===== src/rtl/riscv_pkg.sv =====
// Shared RV32I types: ALU operation encoding, execute-stage buffer state and result entry.
// The result entry carries its zero flag so downstream branch logic needs no compare.
package riscv_pkg;

  localparam int XLEN = 32;
  localparam int RD_W = 5;

  typedef enum logic [3:0] {
    ALU_ADD  = 4'd0,
    ALU_SUB  = 4'd1,
    ALU_AND  = 4'd2,
    ALU_OR   = 4'd3,
    ALU_XOR  = 4'd4,
    ALU_SLT  = 4'd5,
    ALU_SLTU = 4'd6
  } alu_ops_t;

  typedef enum logic [1:0] {
    EMPTY = 2'd0,
    BUSY  = 2'd1,
    FULL  = 2'd2
  } ex_buf_state_t;

  typedef struct packed {
    logic [XLEN-1:0] result;
    logic            zero;
    logic [RD_W-1:0] rd;
  } ex_result_t;

  function automatic ex_result_t make_result(input logic [XLEN-1:0] result,
                                             input logic [RD_W-1:0] rd);
    ex_result_t r;
    r.result = result;
    r.zero   = (result == '0);
    r.rd     = rd;
    return r;
  endfunction

endpackage


===== src/rtl/alu_exec_stage_if.sv =====
// Execute-stage handshake bundle: decode-side input, writeback-side output and flush.
// master drives instructions and out_ready; slave is the execute stage.
interface alu_exec_stage_if import riscv_pkg::*; #(
  parameter int XLEN = 32,
  parameter int RD_W = 5
);
  logic            flush;
  logic            in_valid;
  logic            in_ready;
  alu_ops_t        in_alu_ctrl;
  logic [XLEN-1:0] in_src_a;
  logic [XLEN-1:0] in_src_b;
  logic [RD_W-1:0] in_rd;
  logic            out_valid;
  logic            out_ready;
  logic [XLEN-1:0] out_result;
  logic            out_zero;
  logic [RD_W-1:0] out_rd;

  modport master (
    output flush, in_valid, in_alu_ctrl, in_src_a, in_src_b, in_rd, out_ready,
    input  in_ready, out_valid, out_result, out_zero, out_rd
  );

  modport slave (
    input  flush, in_valid, in_alu_ctrl, in_src_a, in_src_b, in_rd, out_ready,
    output in_ready, out_valid, out_result, out_zero, out_rd
  );
endinterface


===== src/rtl/alu_exec_stage_alu_core.sv =====
// Combinational RV32I ALU datapath, zero latency, no flow control.
// Unknown encodings fall back to ADD so a decoder glitch never yields X.
module alu_core import riscv_pkg::*; (
  input  alu_ops_t        alu_ctrl,
  input  logic [XLEN-1:0] a,
  input  logic [XLEN-1:0] b,
  output logic [XLEN-1:0] result
);

  always_comb begin
    result = a + b;
    case (alu_ctrl)
      ALU_ADD:  result = a + b;
      ALU_SUB:  result = a - b;
      ALU_AND:  result = a & b;
      ALU_OR:   result = a | b;
      ALU_XOR:  result = a ^ b;
      ALU_SLT:  result = {{(XLEN-1){1'b0}}, ($signed(a) < $signed(b))};
      ALU_SLTU: result = {{(XLEN-1){1'b0}}, (a < b)};
      default:  result = a + b;
    endcase
  end

endmodule


===== src/rtl/alu_exec_stage.sv =====
// RV32I execute stage: ALU at the input, result visible the cycle after acceptance.
// Two-entry skid buffer; in_ready is registered and drops only once both entries hold data.
module alu_exec_stage import riscv_pkg::*; (
  input  logic            clk,
  input  logic            rst,
  alu_exec_stage_if.slave bus
);

  ex_buf_state_t state_q, state_d;
  ex_result_t    main_q, main_d;
  ex_result_t    skid_q, skid_d;
  ex_result_t    new_entry;
  logic          in_ready_q;
  logic [XLEN-1:0] alu_result;
  logic          in_xfer;
  logic          out_xfer;

  alu_core u_alu_core (
    .alu_ctrl (bus.in_alu_ctrl),
    .a        (bus.in_src_a),
    .b        (bus.in_src_b),
    .result   (alu_result)
  );

  assign new_entry = make_result(alu_result, bus.in_rd);

  assign bus.in_ready   = in_ready_q;
  assign bus.out_valid  = (state_q != EMPTY);
  assign bus.out_result = main_q.result;
  assign bus.out_zero   = main_q.zero;
  assign bus.out_rd     = main_q.rd;

  assign in_xfer  = bus.in_valid && in_ready_q;
  assign out_xfer = bus.out_valid && bus.out_ready;

  always_comb begin
    state_d = state_q;
    main_d  = main_q;
    skid_d  = skid_q;
    // Flush wins: the input seen this cycle is dropped, a concurrent output still completes.
    if (bus.flush) begin
      state_d = EMPTY;
    end else begin
      case (state_q)
        EMPTY: begin
          if (in_xfer) begin
            main_d  = new_entry;
            state_d = BUSY;
          end
        end
        BUSY: begin
          if (in_xfer && out_xfer) begin
            main_d = new_entry;
          end else if (in_xfer) begin
            skid_d  = new_entry;
            state_d = FULL;
          end else if (out_xfer) begin
            state_d = EMPTY;
          end
        end
        FULL: begin
          if (out_xfer) begin
            main_d  = skid_q;
            state_d = BUSY;
          end
        end
        default: state_d = EMPTY;
      endcase
    end
  end

  always_ff @(posedge clk or posedge rst) begin
    if (rst) begin
      state_q    <= EMPTY;
      main_q     <= '0;
      skid_q     <= '0;
      in_ready_q <= 1'b1;
    end else begin
      state_q    <= state_d;
      main_q     <= main_d;
      skid_q     <= skid_d;
      in_ready_q <= (state_d != FULL);
    end
  end

endmodule


===== src/flat_wrapper.sv =====
// flat-port wrapper written by rule: the top's interface ports become plain ports
module alu_exec_stage_flat import riscv_pkg::*;
  (clk, rst, bus_flush, bus_in_valid, bus_in_alu_ctrl, bus_in_src_a, bus_in_src_b, bus_in_rd, bus_out_ready, bus_in_ready, bus_out_valid, bus_out_result, bus_out_zero, bus_out_rd);
  alu_exec_stage_if #(.XLEN(32), .RD_W(5)) bus_i ();
  input  logic clk;
  input  logic rst;
  input wire logic [$bits(bus_i.flush)-1:0] bus_flush;
  input wire logic [$bits(bus_i.in_valid)-1:0] bus_in_valid;
  input wire logic [$bits(bus_i.in_alu_ctrl)-1:0] bus_in_alu_ctrl;
  input wire logic [$bits(bus_i.in_src_a)-1:0] bus_in_src_a;
  input wire logic [$bits(bus_i.in_src_b)-1:0] bus_in_src_b;
  input wire logic [$bits(bus_i.in_rd)-1:0] bus_in_rd;
  input wire logic [$bits(bus_i.out_ready)-1:0] bus_out_ready;
  output wire logic [$bits(bus_i.in_ready)-1:0] bus_in_ready;
  output wire logic [$bits(bus_i.out_valid)-1:0] bus_out_valid;
  output wire logic [$bits(bus_i.out_result)-1:0] bus_out_result;
  output wire logic [$bits(bus_i.out_zero)-1:0] bus_out_zero;
  output wire logic [$bits(bus_i.out_rd)-1:0] bus_out_rd;
  assign bus_i.flush = bus_flush;
  assign bus_i.in_valid = bus_in_valid;
  assign bus_i.in_alu_ctrl = bus_in_alu_ctrl;
  assign bus_i.in_src_a = bus_in_src_a;
  assign bus_i.in_src_b = bus_in_src_b;
  assign bus_i.in_rd = bus_in_rd;
  assign bus_i.out_ready = bus_out_ready;
  assign bus_in_ready = bus_i.in_ready;
  assign bus_out_valid = bus_i.out_valid;
  assign bus_out_result = bus_i.out_result;
  assign bus_out_zero = bus_i.out_zero;
  assign bus_out_rd = bus_i.out_rd;
  alu_exec_stage u_core (.clk(clk), .rst(rst), .bus(bus_i));
endmodule

===== config.mk =====
export PLATFORM = asap7
export DESIGN_NAME = alu_exec_stage_flat
export DESIGN_NICKNAME = d
export VERILOG_FILES = /design/src/rtl/riscv_pkg.sv /design/src/rtl/alu_exec_stage_if.sv /design/src/rtl/alu_exec_stage_alu_core.sv /design/src/rtl/alu_exec_stage.sv /design/src/flat_wrapper.sv
export SDC_FILE = /design/constraint.sdc
export NUM_CORES = 1
export LEC_CHECK = 0
export BUFFER_PORTS_ARGS = -buffer_cell BUFx4_ASAP7_75t_R
export CAP_MARGIN = 15
export CORE_MARGIN = 1
export CORE_UTILIZATION = 50
export CORNER = TC
export CTS_CLUSTER_SIZE = 30
export DETAILED_ROUTE_END_ITERATION = 10
export PLACE_DENSITY = 0.76
export SYNTH_ARGS = -nofsm -noshare
export SYNTH_HDL_FRONTEND = slang
export SYNTH_SLANG_ARGS = --single-unit
export TNS_END_PERCENT = 10

===== constraint.sdc =====
# times in ps, capacitances in fF
create_clock -name clk -period 1480 [get_ports clk]
set_input_delay 0 -clock clk [delete_from_list [all_inputs] [get_ports clk]]
set_output_delay 0 -clock clk [all_outputs]
set_load 2 [all_outputs]

-- Word-level counts from Yosys, hierarchy flattened
Cells that the tools add are included.
- register bits: 79
- bits of input ports: 78
- output and inout port bits: 40
- word-level logic and storage cells: 50
- add/sub/neg operators: 2
- order comparisons: 2
- equal/unequal tests: 12
- multiplexer cells: 12
- bitwise logic cells: 5
- reduce and logical (&&, ||, !) cells: 9
- operators with widths (kind ; number):
    $pmux 32 s6 ; 1
    $mux 38 ; 3
    $pmux 38 s3 ; 1
    $lt 32x32->1 ; 2
    $add 32x32->32 ; 1
    $and 32x32->32 ; 1
    $logic_not 32->1 ; 1
    $or 32x32->32 ; 1
    $sub 32x32->32 ; 1
    $xor 32x32->32 ; 1
    $eq 4x3->1 const B ; 3
    $mux 2 ; 6
    $eq 4x2->1 const B ; 2
    $ne 2x1->1 const B ; 3
    $pmux 2 s3 ; 1
    $reduce_and 5->1 ; 1
    $eq 4x1->1 const B ; 1
    $reduce_and 4->1 ; 1
    $logic_and 1x1->1 ; 3
    $reduce_bool 3->1 ; 1
    $eq 2x1->1 const B ; 1
    $eq 2x2->1 const B ; 1
    $logic_not 2->1 ; 1
    $ne 2x2->1 const B ; 1
    2 further kinds ; 3

-- Longest topological paths before layout
Gate-level depths: netlist (run 1).
- depth after elaboration: 8
- gate-level depth with buffers: 22

-- Modules after synthesis
A second synthesis (run 1) with hierarchy kept.
- cell total of the unflattened synthesis: 1184
- area, all modules: 137.154 sq um
- by module, submodules not included (module ; times used ; cells each ; area an instance (sq um) ; seq. area each (sq um)):
    alu_core ; 1 ; 779 ; 78.630 ; 0.000
    alu_exec_stage ; 1 ; 405 ; 58.524 ; 29.947

-- Worst setup path before layout (run 1)
OpenSTA, ideal clock, no wires.
- kind: input port to flip-flop
- start point: input bus_in_src_b[2]
- end point: register u_core.main_q, in the netlist u_core.bus.out_zero
- library setup time: 18.8 ps
- arrival: 582.9 ps
- required time: 1461.2 ps
- slack: 878.4 ps
- stages: 21
- path buffers: 1
- path through: BUFx3 > OR2x2 > AO221x1 > OAI22x1 > AOI221x1 > OA21x2 > OA211x2 > MAJx2 > MAJx2 > FAx1 > INVx1 > AND3x1 > OR4x1 > OR3x1 > AO21x1 > AO22x1 > NOR2x1 > AND4x1 > AND4x1 > AND5x1 > OA21x2
- word-level cells in the longest chain between the ends: 5
- elaborated cells between the ends (all ways): 12
- RTL lines (what ; RTL line ; text):
    start, declared ; flat_wrapper.sv:11 ; input wire logic [$bits(bus_i.in_src_b)-1:0] bus_in_src_b;
    $add 32x32->32 (tied with other cells) ; alu_exec_stage_alu_core.sv:13, alu_exec_stage_alu_core.sv:20 ;
    $pmux 32 s6 * ; alu_exec_stage_alu_core.sv:12 ; case (alu_ctrl)
    $logic_not 32->1 * ; riscv_pkg.sv:34 ; r.zero = (result == '0);
    $mux 38, on equally long branches ; alu_exec_stage.sv:52, alu_exec_stage.sv:46 ;
    $pmux 38 s3 * ; alu_exec_stage.sv:44 ; case (state_q)
    end signal, assigned ; alu_exec_stage.sv:80 ; main_q <= main_d;
    end, declared ; alu_exec_stage.sv:10 ; ex_result_t main_q, main_d;
Every way passes the cells marked *; elsewhere a longest branch is shown, timed or not. The select of a mux whose other input is x is not followed.
A chain may end at the register's enable or synchronous reset.

-- Worst setup path after layout (run 1)
- start point: input bus_in_src_a[1]
- end point: register u_core.skid_q[5] (netlist bit)
- word-level cells in the longest chain between the ends: 3
- elaborated cells between the ends (all ways): 9
- RTL lines (what ; RTL line ; text):
    start, declared ; flat_wrapper.sv:10 ; input wire logic [$bits(bus_i.in_src_a)-1:0] bus_in_src_a;
    $add 32x32->32 (tied with other cells) ; alu_exec_stage_alu_core.sv:13, alu_exec_stage_alu_core.sv:20 ;
    $pmux 32 s6 * ; alu_exec_stage_alu_core.sv:12 ;
    $logic_not 32->1 * ; riscv_pkg.sv:34 ;
    end signal, assigned ; alu_exec_stage.sv:81 ; skid_q <= skid_d;
    end, declared ; alu_exec_stage.sv:11 ; ex_result_t skid_q, skid_d;
Every way passes the cells marked *; elsewhere a longest branch is shown, timed or not.

==> results.sh, run 1 <==
export IMPL_floorplan_initialDensity_pct=50.3
export IMPL_worst_setup_hold_path_clk_slew_ps=23
export IMPL_setup_worst_path_class="primary input to flop"
export IMPL_final_net_count=1533
export IMPL_die_width_um=19.6
export IMPL_relative_slew_slack_pct=17.7
export IMPL_drt_initial_drc_count=342
export IMPL_fin_worst_hold_slack_ps=6.07
export IMPL_cts_buffers_inserted=9
export IMPL_cts_root_buffer_cell="BUFx4"
export IMPL_std_cell_rows=65
export IMPL_antenna_diode_count=0
export IMPL_tritoncts="done"
export IMPL_via_count=13000
export IMPL_clockPowerShare_pct=13.5
export IMPL_coreArea_um2=309
export IMPL_timing_reg2reg_setup_slack_ps=1108
export IMPL_portion_of_the_post_synthesis_area_used_by_sequential_elements_pct=19.3
export IMPL_achievable_frequency_mhz=1650
export IMPL_fin_util_pct=55.6
export IMPL_power_leakage_nw=124
export IMPL_pwr_share_comb_pct=55.9
export IMPL_worstSetupStartpointType="primary input"
export IMPL_area_growth_pct=10.4
export IMPL_synth_avg_cell_area_um2=0.119
export IMPL_routed_wire_length_per_instance_um=2.43
export IMPL_worstSetupEndpointType="flop"
export IMPL_p_sw_share_pct=38.3
export IMPL_worstReg2RegEnd="u_core.bus.out_result[27]$_DFFE_PP0P_"
export IMPL_worst_r2r_cell_count=7
export IMPL_clock_skew_ps=3.60
export IMPL_synth_area_leaders="DFFASRHQNx1 19%, NAND2x1 7.3%, AO21x1 6.1%"
export IMPL_global_route_usage_total_pct=11.8
export IMPL_p_switching_uw=116
export IMPL_reg2reg_from="u_core.state_q[1]$_DFF_PP0_"
export IMPL_class_of_the_most_critical_hold_timing_path="primary input to flop"
export IMPL_synth_top_cell_by_area="DFFASRHQNx1"
export IMPL_grt_first_pass_wirelength_mm=5.86
export IMPL_setup_repair_bufs_after_cts=0
export IMPL_final_area_um2=172
export IMPL_critPathLaunch="bus_in_src_a[1]"
export IMPL_cellPowerDensity_mw_per_mm2=1770
export IMPL_timing_final_crit_period_ps=607
export IMPL_critPathArrivalTime_ps=652
export IMPL_post_synth_instance_area_um2=155
export IMPL_postSynth_topFlopCell="DFFASRHQNx1"
export IMPL_postSynthRegisterBits=79
export IMPL_hpwl_mm=3.02
export IMPL_drt_antenna_violating_nets=0
export IMPL_viasPerCell=8.17
export IMPL_netlist_cell_type_count=46
export IMPL_placement_io_buffers=117
export IMPL_chipHeight_um=19.6
export IMPL_final_hold_violation_count=0
export IMPL_floorplan_io_pins=118
export IMPL_final_max_slew_violation_count=0
export IMPL_synthesis_instances=1302
export IMPL_clockBufferDepth=2
export IMPL_drt_total_wl_mm=3.86
export IMPL_synthesis_yosys_warnings=1
export IMPL_share_of_post_route_cells_with_drive_strength_above_1_pct=40.7
export IMPL_maxCapViolations=0
export IMPL_post_synth_most_frequent_cells="130 x NAND2x1, 124 x INVx1, 108 x AO21x1"
export IMPL_pwr_share_seq_pct=30.6
export IMPL_final_replace_weighted_congestion=0.649
export IMPL_die_area_um2=385
export IMPL_cp_cell_sequence="BUFx4 -> INVx1 -> AO21x1 -> AO221x1 -> OAI22x1 -> AOI221x1 -> OA21x2 -> OA211x2 -> MAJx2 -> MAJx2 -> FAx1 -> INVx1 -> AND3x1 -> OR4x1 -> OR3x1 -> AO21x1 -> AO22x1 -> NOR2x1 -> AND4x1 -> AND4x1 -> AND5x1 -> AO21x2"
export IMPL_synth_most_common_cell="NAND2x1"
export IMPL_setup_tns_ps=0
export IMPL_timing_final_crit_share_pct=41.0
export IMPL_first_pass_iters=5
export IMPL_vdd_ir_drop_worst_v=0.000566
export IMPL_async_flop_share_pct=100
export IMPL_crit_path_max_incr_delay_ps=45
export IMPL_maximum_number_of_pins_on_one_net_before_global_route_repair=63
export IMPL_largest_fanout_of_any_net_on_the_critical_path=7
export IMPL_clk_insertion_delay_late_ps=63
export IMPL_yosysTopAreaCellShare_pct=19.3
export IMPL_grt_setup_unrepaired="no"
export IMPL_report_final_setup_viol=0
export IMPL_number_of_global_route_vias_before_repair=11100
export IMPL_clock_tree_htree_level_count=3
export IMPL_setup_worst_path_end="u_core.skid_q[5]$_DFFE_PP0P_"
export IMPL_tritoncts_num_sinks=79
export IMPL_tightest_slew_ps=263
export IMPL_power_internal_uw=187
export IMPL_total_power_uw=303
export IMPL_critical_path_slowest_cell="AO221x1"
export IMPL_post_dp_cell_area_um2=168
export IMPL_global_route_overflow_total=0
export IMPL_worstPathRequired_ps=1525
export IMPL_run_status="completed"
export IMPL_drcViolationCount=0
## stage by stage
stage	std cells	setup WS, ps
2_1_floorplan	1380	878
3_3_place_gp	1547	825
3_5_place_dp	1547	816
4_1_cts	1586	881
5_1_grt	1586	864
6_report	1586	873
## worst max-delay path, delay by kind of cell
family	cells	cell delay [ps]
AOI/OAI and AO/OA	9	304
and+or+nand+nor	7	204
buffers and inverters	3	59
adders and majority gates	3	79
## power by group through the flow
stage	registers (mW)	clock network, mW	logic, mW
floorplan	0.0934	0	0.133
global placement	0.0943	0	0.164
detailed placement	0.0946	0	0.166
CTS	0.0928	0.0412	0.168
global route	0.0937	0.0433	0.176
finish	0.0928	0.0410	0.169
## cell families (layout without fill, tap and decap cells)
kind of cell	count (synthesis)	in the layout	synth area share, %
AO/OA/AOI/OAI	440	440	34.0
other	1	79	0.0281
buffers and inverters	213	289	8.09
flip-flops	79	79	19.3
AND/OR/NAND/NOR	438	438	25.8
XOR/XNOR	83	83	8.59
adder cells (fa/ha/maj)	48	48	4.19
## registers in the layout, indices dropped and copies added, names as in the netlist
name / flops
u_core.skid_q: 38
u_core.bus.out_result: 32
u_core.bus.out_rd: 5
u_core.state_q: 2
u_core.bus.in_ready: 1
u_core.bus.out_zero: 1
## cell type report
type	instances	area, um2
clock buffers	13	1.57
clock inverters	2	0.146
fillers	1731	137
inverters	125	5.50
multi-input cells	1009	113
flip-flops and latches	79	29.9
well taps	130	3.79
tie cells	79	3.46
repair buffers	149	14.4
## routing by layer
layer  share of wire (%)  wire length, um  vias to the layer above  global-route usage, %
M1                     -                -                     4836                      -
M2                    37             1430                     7036                   28.9
M3                    48             1870                      972                   23.8
M4                    12              462                      106                   2.29
M5                   2.6              100                        0                   2.11
M6                     0                0                        0                      0
M7                     0                0                        -                      0
## cell usage in the layout, fill, tap and decap left out, types with 8 or more instances in the layout
cell type | Yosys | final
NAND3x1 | 12 | 12
AO21x1 | 108 | 108
OAI21x1 | 23 | 23
AO221x1 | 22 | 22
BUFx4 | 0 | 126
AO32x1 | 12 | 12
OR2x2 | 31 | 31
XOR2x2 | 33 | 33
AND3x1 | 51 | 51
AOI211x1 | 10 | 10
AO22x1 | 20 | 20
AOI22x1 | 18 | 18
TIEHIx1 | 1 | 79
OR3x1 | 36 | 36
XNOR2x2 | 47 | 47
AND2x2 | 103 | 103
AOI21x1 | 40 | 40
BUFx3 | 11 | 8
OA211x2 | 66 | 66
OR4x1 | 13 | 13
AOI221x1 | 14 | 14
AO31x2 | 9 | 9
AND4x1 | 20 | 20
MAJx2 | 45 | 45
NAND2x1 | 130 | 130
OA21x2 | 75 | 75
NOR2x1 | 29 | 29
INVx1 | 124 | 123
DFFASRHQNx1 | 79 | 79
BUFx2 | 71 | 25
## worst min-delay path by stage
stage / startpoint / to / slack (ps) / cells past startpoint
floorplan: bus_in_rd[0] / u_core.skid_q[0]$_DFFE_PP0P_ / 11 / 1
global placement: rst / u_core.bus.out_result[25]$_DFFE_PP0P_ / 28 / 2
detailed placement: rst / u_core.bus.out_result[25]$_DFFE_PP0P_ / 28 / 2
CTS: bus_in_src_a[31] / u_core.skid_q[37]$_DFFE_PP0P_ / 4 / 5
global route: bus_in_src_a[31] / u_core.skid_q[37]$_DFFE_PP0P_ / 3 / 5
finish: bus_in_src_a[31] / u_core.skid_q[37]$_DFFE_PP0P_ / 6 / 5
## what timing repair did
item	CTS	global route
hold buffers	24	0
setup endpoints to repair	0	0
endpoints found under the hold margin	31	0
gates resized for setup	0	0
No activity file was read; power rests on OpenSTA's default activity.
==> run 2: changes to the inputs <==
==> constraint.sdc (replaced) <==
# times in ps, capacitances in fF
create_clock -name clk -period 570 [get_ports clk]
set_input_delay 0 -clock clk [delete_from_list [all_inputs] [get_ports clk]]
set_output_delay 0 -clock clk [all_outputs]
set_load 2 [all_outputs]
==> results.sh, run 2 (synthesis results as in run 1) <==
export IMPL_run_status="completed"
export IMPL_worstSetupStartpointType="primary input"
export IMPL_std_cell_rows=65
export IMPL_clock_tree_htree_level_count=3
export IMPL_layout_cells_most_common="NAND2x1"
export IMPL_tritoncts="done"
export IMPL_power_internal_uw=497
export IMPL_cellPowerDensity_mw_per_mm2=4430
export IMPL_share_of_post_route_cells_with_drive_strength_above_1_pct=44.4
export IMPL_worstPathRequired_ps=614
export IMPL_via_count=13400
export IMPL_m4WireLength_um=453
export IMPL_largest_fanout_of_any_net_on_the_critical_path=5
export IMPL_routedLengthm2_mm=1.43
export IMPL_worst_setup_hold_path_clk_slew_ps=22
export IMPL_maximum_number_of_pins_on_one_net_before_global_route_repair=45
export IMPL_worstReg2RegEnd="u_core.skid_q[28]$_DFFE_PP0P_"
export IMPL_die_width_um=19.6
export IMPL_grt_setup_unrepaired="no"
export IMPL_worstSetupEndpointType="flop"
export IMPL_critPathArrivalTime_ps=587
export IMPL_global_route_usage_total_pct=11.7
export IMPL_grt_first_pass_wirelength_mm=5.88
export IMPL_tightest_slew_ps=262
export IMPL_maxCapViolations=0
export IMPL_clk_insertion_delay_late_ps=62
export IMPL_p_switching_uw=301
export IMPL_drt_initial_drc_count=336
export IMPL_p_sw_share_pct=37.7
export IMPL_final_area_um2=180
export IMPL_clock_skew_ps=3.38
export IMPL_hpwl_mm=3.12
export IMPL_final_net_count=1626
export IMPL_cts_buffers_inserted=9
export IMPL_drt_antenna_violating_nets=0
export IMPL_setup_repair_bufs_after_cts=0
export IMPL_timing_final_crit_share_pct=95.3
export IMPL_timing_final_ws_setup_ps=26.7
export IMPL_holdBufCountCts=16
export IMPL_first_pass_iters=4
export IMPL_place_detailed_instances=1644
export IMPL_area_growth_pct=15.8
export IMPL_floorplan_initialDensity_pct=50.3
export IMPL_drcViolationCount=0
export IMPL_class_of_the_most_critical_hold_timing_path="primary input to async pin"
export IMPL_setup_worst_path_class="primary input to flop"
export IMPL_m3_wirelength_mm=1.88
export IMPL_report_final_setup_viol=0
export IMPL_clockBufferDepth=2
export IMPL_routed_wire_length_per_instance_um=2.29
export IMPL_final_hold_violation_count=0
export IMPL_timing_final_crit_period_ps=543
export IMPL_largest_register="u_core.skid_q"
export IMPL_final_max_slew_violation_count=0
export IMPL_achievable_frequency_mhz=1840
export IMPL_number_of_global_route_vias_before_repair=11500
export IMPL_global_route_overflow_total=0
export IMPL_cts_root_buffer_cell="BUFx4"
export IMPL_antenna_diode_count=0
export IMPL_reg2reg_from="u_core.state_q[0]$_DFF_PP0_"
export IMPL_viasPerCell=7.98
export IMPL_worst_r2r_cell_count=4
export IMPL_cts_resized=0
export IMPL_tritoncts_num_sinks=79
export IMPL_total_power_uw=798
export IMPL_die_area_um2=385
export IMPL_final_replace_weighted_congestion=0.609
export IMPL_vdd_ir_drop_worst_v=0.00133
export IMPL_most_common_layout_cells="130 x NAND2x1, 126 x BUFx4, 123 x INVx1"
export IMPL_floorplan_io_pins=118
export IMPL_relative_slew_slack_pct=18.1
export IMPL_chipHeight_um=19.6
export IMPL_post_dp_cell_area_um2=177
export IMPL_timing_reg2reg_setup_slack_ps=206
export IMPL_drt_total_wl_mm=3.84
export IMPL_instances_no_fill=1679
export IMPL_largest_reg_flops=38
export IMPL_setup_slack_after_placement_ps=-31.6
export IMPL_pwr_share_seq_pct=30.2
export IMPL_coreArea_um2=309
export IMPL_power_leakage_nw=135
export IMPL_pwr_share_comb_pct=57.3
export IMPL_placement_io_buffers=117
export IMPL_clockPowerShare_pct=12.5
==> run 2: changes by cell type in the layout (fill, tap and decap cells not counted), sizes merged <==
cell,before,now
BUF,162,257
INV,127,125
==> run 2: cell type report <==
type / instances / area [um2]
clock buffers: 15 / 1.59
flip-flops and latches: 79 / 29.9
fillers: 1697 / 129
well taps: 130 / 3.79
inverters: 125 / 5.50
multi-input cells: 1009 / 113
repair buffers: 242 / 22.8
tie cells: 79 / 3.46
==> run 2: power by group through the flow <==
stage	combinational, mW	sequential (mW)	clock [mW]
6_report	0.457	0.241	0.0994
5_1_grt	0.474	0.244	0.106
4_1_cts	0.454	0.241	0.101
3_5_place_dp	0.451	0.246	0
3_3_place_gp	0.447	0.245	0
2_1_floorplan	0.347	0.242	0
==> run 2: per-stage QoR <==
| step | hold WS (ps) | util (%) | setup TNS (ps) |
|---|---|---|---|
| after floorplan | 10.7 | - | -7.83 |
| after global placement | 36.0 | 57.3 | -43.9 |
| after detailed placement | 36.1 | 57.3 | -62.5 |
| after CTS | 0.404 | 58.2 | 0 |
| after global routing | 0.410 | 58.3 | 0 |
| final | 1.80 | 58.3 | 0 |
==> run 2: worst max-delay path by stage <==
stage,to,slack [ps],cells after the start,startpoint
2_1_floorplan,u_core.bus.out_zero$_DFFE_PP0P_,-4,21,bus_in_src_a[11]
3_3_place_gp,u_core.skid_q[5]$_DFFE_PP0P_,-22,22,bus_in_src_a[2]
3_5_place_dp,u_core.skid_q[5]$_DFFE_PP0P_,-32,22,bus_in_src_a[2]
4_1_cts,u_core.bus.out_zero$_DFFE_PP0P_,32,22,bus_in_src_a[2]
5_1_grt,u_core.bus.out_zero$_DFFE_PP0P_,18,22,bus_in_src_a[2]
6_report,u_core.skid_q[5]$_DFFE_PP0P_,27,22,bus_in_src_a[2]
==> run 2: layer usage <==
metal	vias up	GRT usage (%)	share of wire (%)
M5	0	1.92	2.2
M7	-	0	0
M6	0	0	0
M2	7318	29.0	37
M4	87	1.60	12
M1	5021	-	-
M3	978	24.0	49
==> run 2: critical path: stages <==
cell,delay (ps)
BUFx4,20
INVx1,14
OR2x2,27
AO221x1,45
OAI22x1,29
AOI221x1,30
OA21x2,35
OA211x2,32
MAJx2,26
MAJx2,29
FAx1,23
INVx1,12
AND3x1,17
OR4x1,32
OR3x1,28
AO21x1,23
AO22x2,27
NOR2x1,11
AND4x1,31
AND4x1,30
AND5x1,39
AO21x2,23
==> run 3: changes to the inputs <==
==> constraint.sdc (replaced) <==
# times in ps, capacitances in fF
create_clock -name clk -period 660 [get_ports clk]
set_input_delay 0 -clock clk [delete_from_list [all_inputs] [get_ports clk]]
set_output_delay 0 -clock clk [all_outputs]
set_load 2 [all_outputs]
==> results.sh, run 3 (synthesis results as in run 1) <==
export IMPL_run_status="completed"
export IMPL_setup_tns_ps=0
export IMPL_largest_register="u_core.skid_q"
export IMPL_final_replace_weighted_congestion=0.626
export IMPL_relative_slew_slack_pct=13.9
export IMPL_largest_fanout_of_any_net_on_the_critical_path=8
export IMPL_drt_antenna_violating_nets=0
export IMPL_first_pass_iters=4
export IMPL_most_common_layout_cells="130 x NAND2x1, 126 x BUFx4, 123 x INVx1"
export IMPL_final_area_um2=172
export IMPL_die_width_um=19.6
export IMPL_clk_insertion_delay_late_ps=64
export IMPL_setup_repair_bufs_after_cts=0
export IMPL_area_growth_pct=10.8
export IMPL_coreArea_um2=309
export IMPL_final_net_count=1537
export IMPL_maximum_number_of_pins_on_one_net_before_global_route_repair=46
export IMPL_routed_wire_length_per_instance_um=2.45
export IMPL_die_area_um2=385
export IMPL_std_cell_rows=65
export IMPL_tritoncts="done"
export IMPL_class_of_the_most_critical_hold_timing_path="primary input to async pin"
export IMPL_critPathArrivalTime_ps=639
export IMPL_worst_setup_hold_path_clk_slew_ps=25
export IMPL_final_hold_violation_count=0
export IMPL_tightest_slew_ps=275
export IMPL_cts_root_buffer_cell="BUFx4"
export IMPL_grt_first_pass_wirelength_mm=5.93
export IMPL_layout_cells_most_common="NAND2x1"
export IMPL_share_of_post_route_cells_with_drive_strength_above_1_pct=40.9
export IMPL_viasPerCell=8.19
export IMPL_antenna_diode_count=0
export IMPL_cellPowerDensity_mw_per_mm2=3980
export IMPL_clock_tree_htree_level_count=3
export IMPL_timing_final_crit_share_pct=89.8
export IMPL_drt_initial_drc_count=260
export IMPL_post_dp_cell_area_um2=169
export IMPL_clock_skew_ps=3.59
export IMPL_grt_setup_unrepaired="no"
export IMPL_drt_total_wl_mm=3.90
export IMPL_global_route_overflow_total=0
export IMPL_largest_reg_flops=38
export IMPL_floorplan_initialDensity_pct=50.3
export IMPL_hpwl_mm=3.08
export IMPL_total_power_uw=685
export IMPL_timing_final_crit_period_ps=593
export IMPL_instances_no_fill=1591
export IMPL_via_count=13000
export IMPL_place_detailed_instances=1552
export IMPL_number_of_global_route_vias_before_repair=11300
export IMPL_floorplan_io_pins=118
export IMPL_placement_io_buffers=117
export IMPL_worstSetupStartpointType="primary input"
export IMPL_setup_worst_path_class="primary input to flop"
export IMPL_vdd_ir_drop_worst_v=0.00162
export IMPL_maxCapViolations=0
export IMPL_achievable_frequency_mhz=1690
export IMPL_drcViolationCount=0
export IMPL_timing_reg2reg_setup_slack_ps=271
export IMPL_global_route_usage_total_pct=11.9
export IMPL_worstSetupEndpointType="flop"
export IMPL_final_max_slew_violation_count=0
export IMPL_power_leakage_nw=125
export IMPL_cts_buffers_inserted=9
export IMPL_report_final_setup_viol=0
export IMPL_tritoncts_num_sinks=79
export IMPL_chipHeight_um=19.6
export IMPL_worstPathRequired_ps=707
export IMPL_clockBufferDepth=2
## run 3: cell types whose count changed in the layout (fill, tap and decap cells not counted)
cell,previous run,this run
AND2x4,1,0
AND2x2,102,103
BUFx10,1,3
INVx3,0,1
BUFx6f,3,0
INVx5,0,1
AO22x2,1,0
BUFx8,1,0
INVx4,0,1
BUFx3,102,13
AO22x1,19,20
## run 3: routing by layer
metal  wire length, um  part of all wire, %  GRT usage (%)  up-vias
M1                   -                    -              -     4843
M6                   0                    0              0        0
M7                   0                    0              0        -
M2                1430                   37           29.5     7085
M5                 107                  2.7           2.30        2
M4                 469                   12           2.39      109
M3                1890                   48           23.6      989
## run 3: final cells by class
class / instances / area [um2]
tap: 130 / 3.79
multi-input combinational: 1009 / 113
timing repair buffer: 153 / 14.8
tie: 79 / 3.46
clock inverter: 3 / 0.262
sequential: 79 / 29.9
fill: 1680 / 137
clock buffer: 13 / 1.60
inverter: 125 / 5.50
## run 3: timing repair
item                      in CTS  in global routing
hold endpoints to repair      47                  1
hold buffers                  22                  1
resized for setup              0                  0
## run 3: per-stage QoR
stage / setup slack (ps) / hold WS [ps] / utilization, %
floorplan: 58.4 / 10.7 / -
global placement: 15.2 / 35.9 / 54.6
detailed placement: 10.5 / 35.9 / 54.6
CTS: 75.3 / 0.0128 / 55.7
global route: 60.4 / 5.20 / 55.7
finish: 67.5 / 2.62 / 55.7
## run 3: power by group
group | switching (mW) | internal, mW
combinational | 0.190 | 0.189
clock | 0.0496 | 0.0472
sequential | 0.0233 | 0.185
## run 3: worst paths after layout
check | endpoint | from | cells after the start
worst max-delay path | u_core.bus.out_zero$_DFFE_PP0P_ | bus_in_src_a[2] | 22
worst min-delay path | u_core.bus.out_result[22]$_DFFE_PP0P_ | rst | 4
worst max register to register | u_core.bus.out_result[27]$_DFFE_PP0P_ | u_core.state_q[1]$_DFF_PP0_ | 7
worst min register to register | u_core.skid_q[13]$_DFFE_PP0P_ | u_core.skid_q[13]$_DFFE_PP0P_ | 1
max in group asynchronous | u_core.skid_q[26]$_DFFE_PP0P_ | rst | 5
min in group clk | u_core.skid_q[37]$_DFFE_PP0P_ | bus_in_src_a[31] | 5
## run 3: worst max-delay path, cell delays in order
cell      delay, ps
BUFx4            25
INVx1            18
OA21x2           30
AO221x1          44
OAI22x1          38
AOI221x1         36
OA21x2           37
OA211x2          34
MAJx2            29
MAJx2            29
FAx1             21
INVx1            12
AND3x1           17
OR4x1            37
OR3x1            29
AO21x1           21
AO22x1           35
NOR2x1           14
AND4x1           30
AND4x1           29
AND5x1           44
OA21x2           24
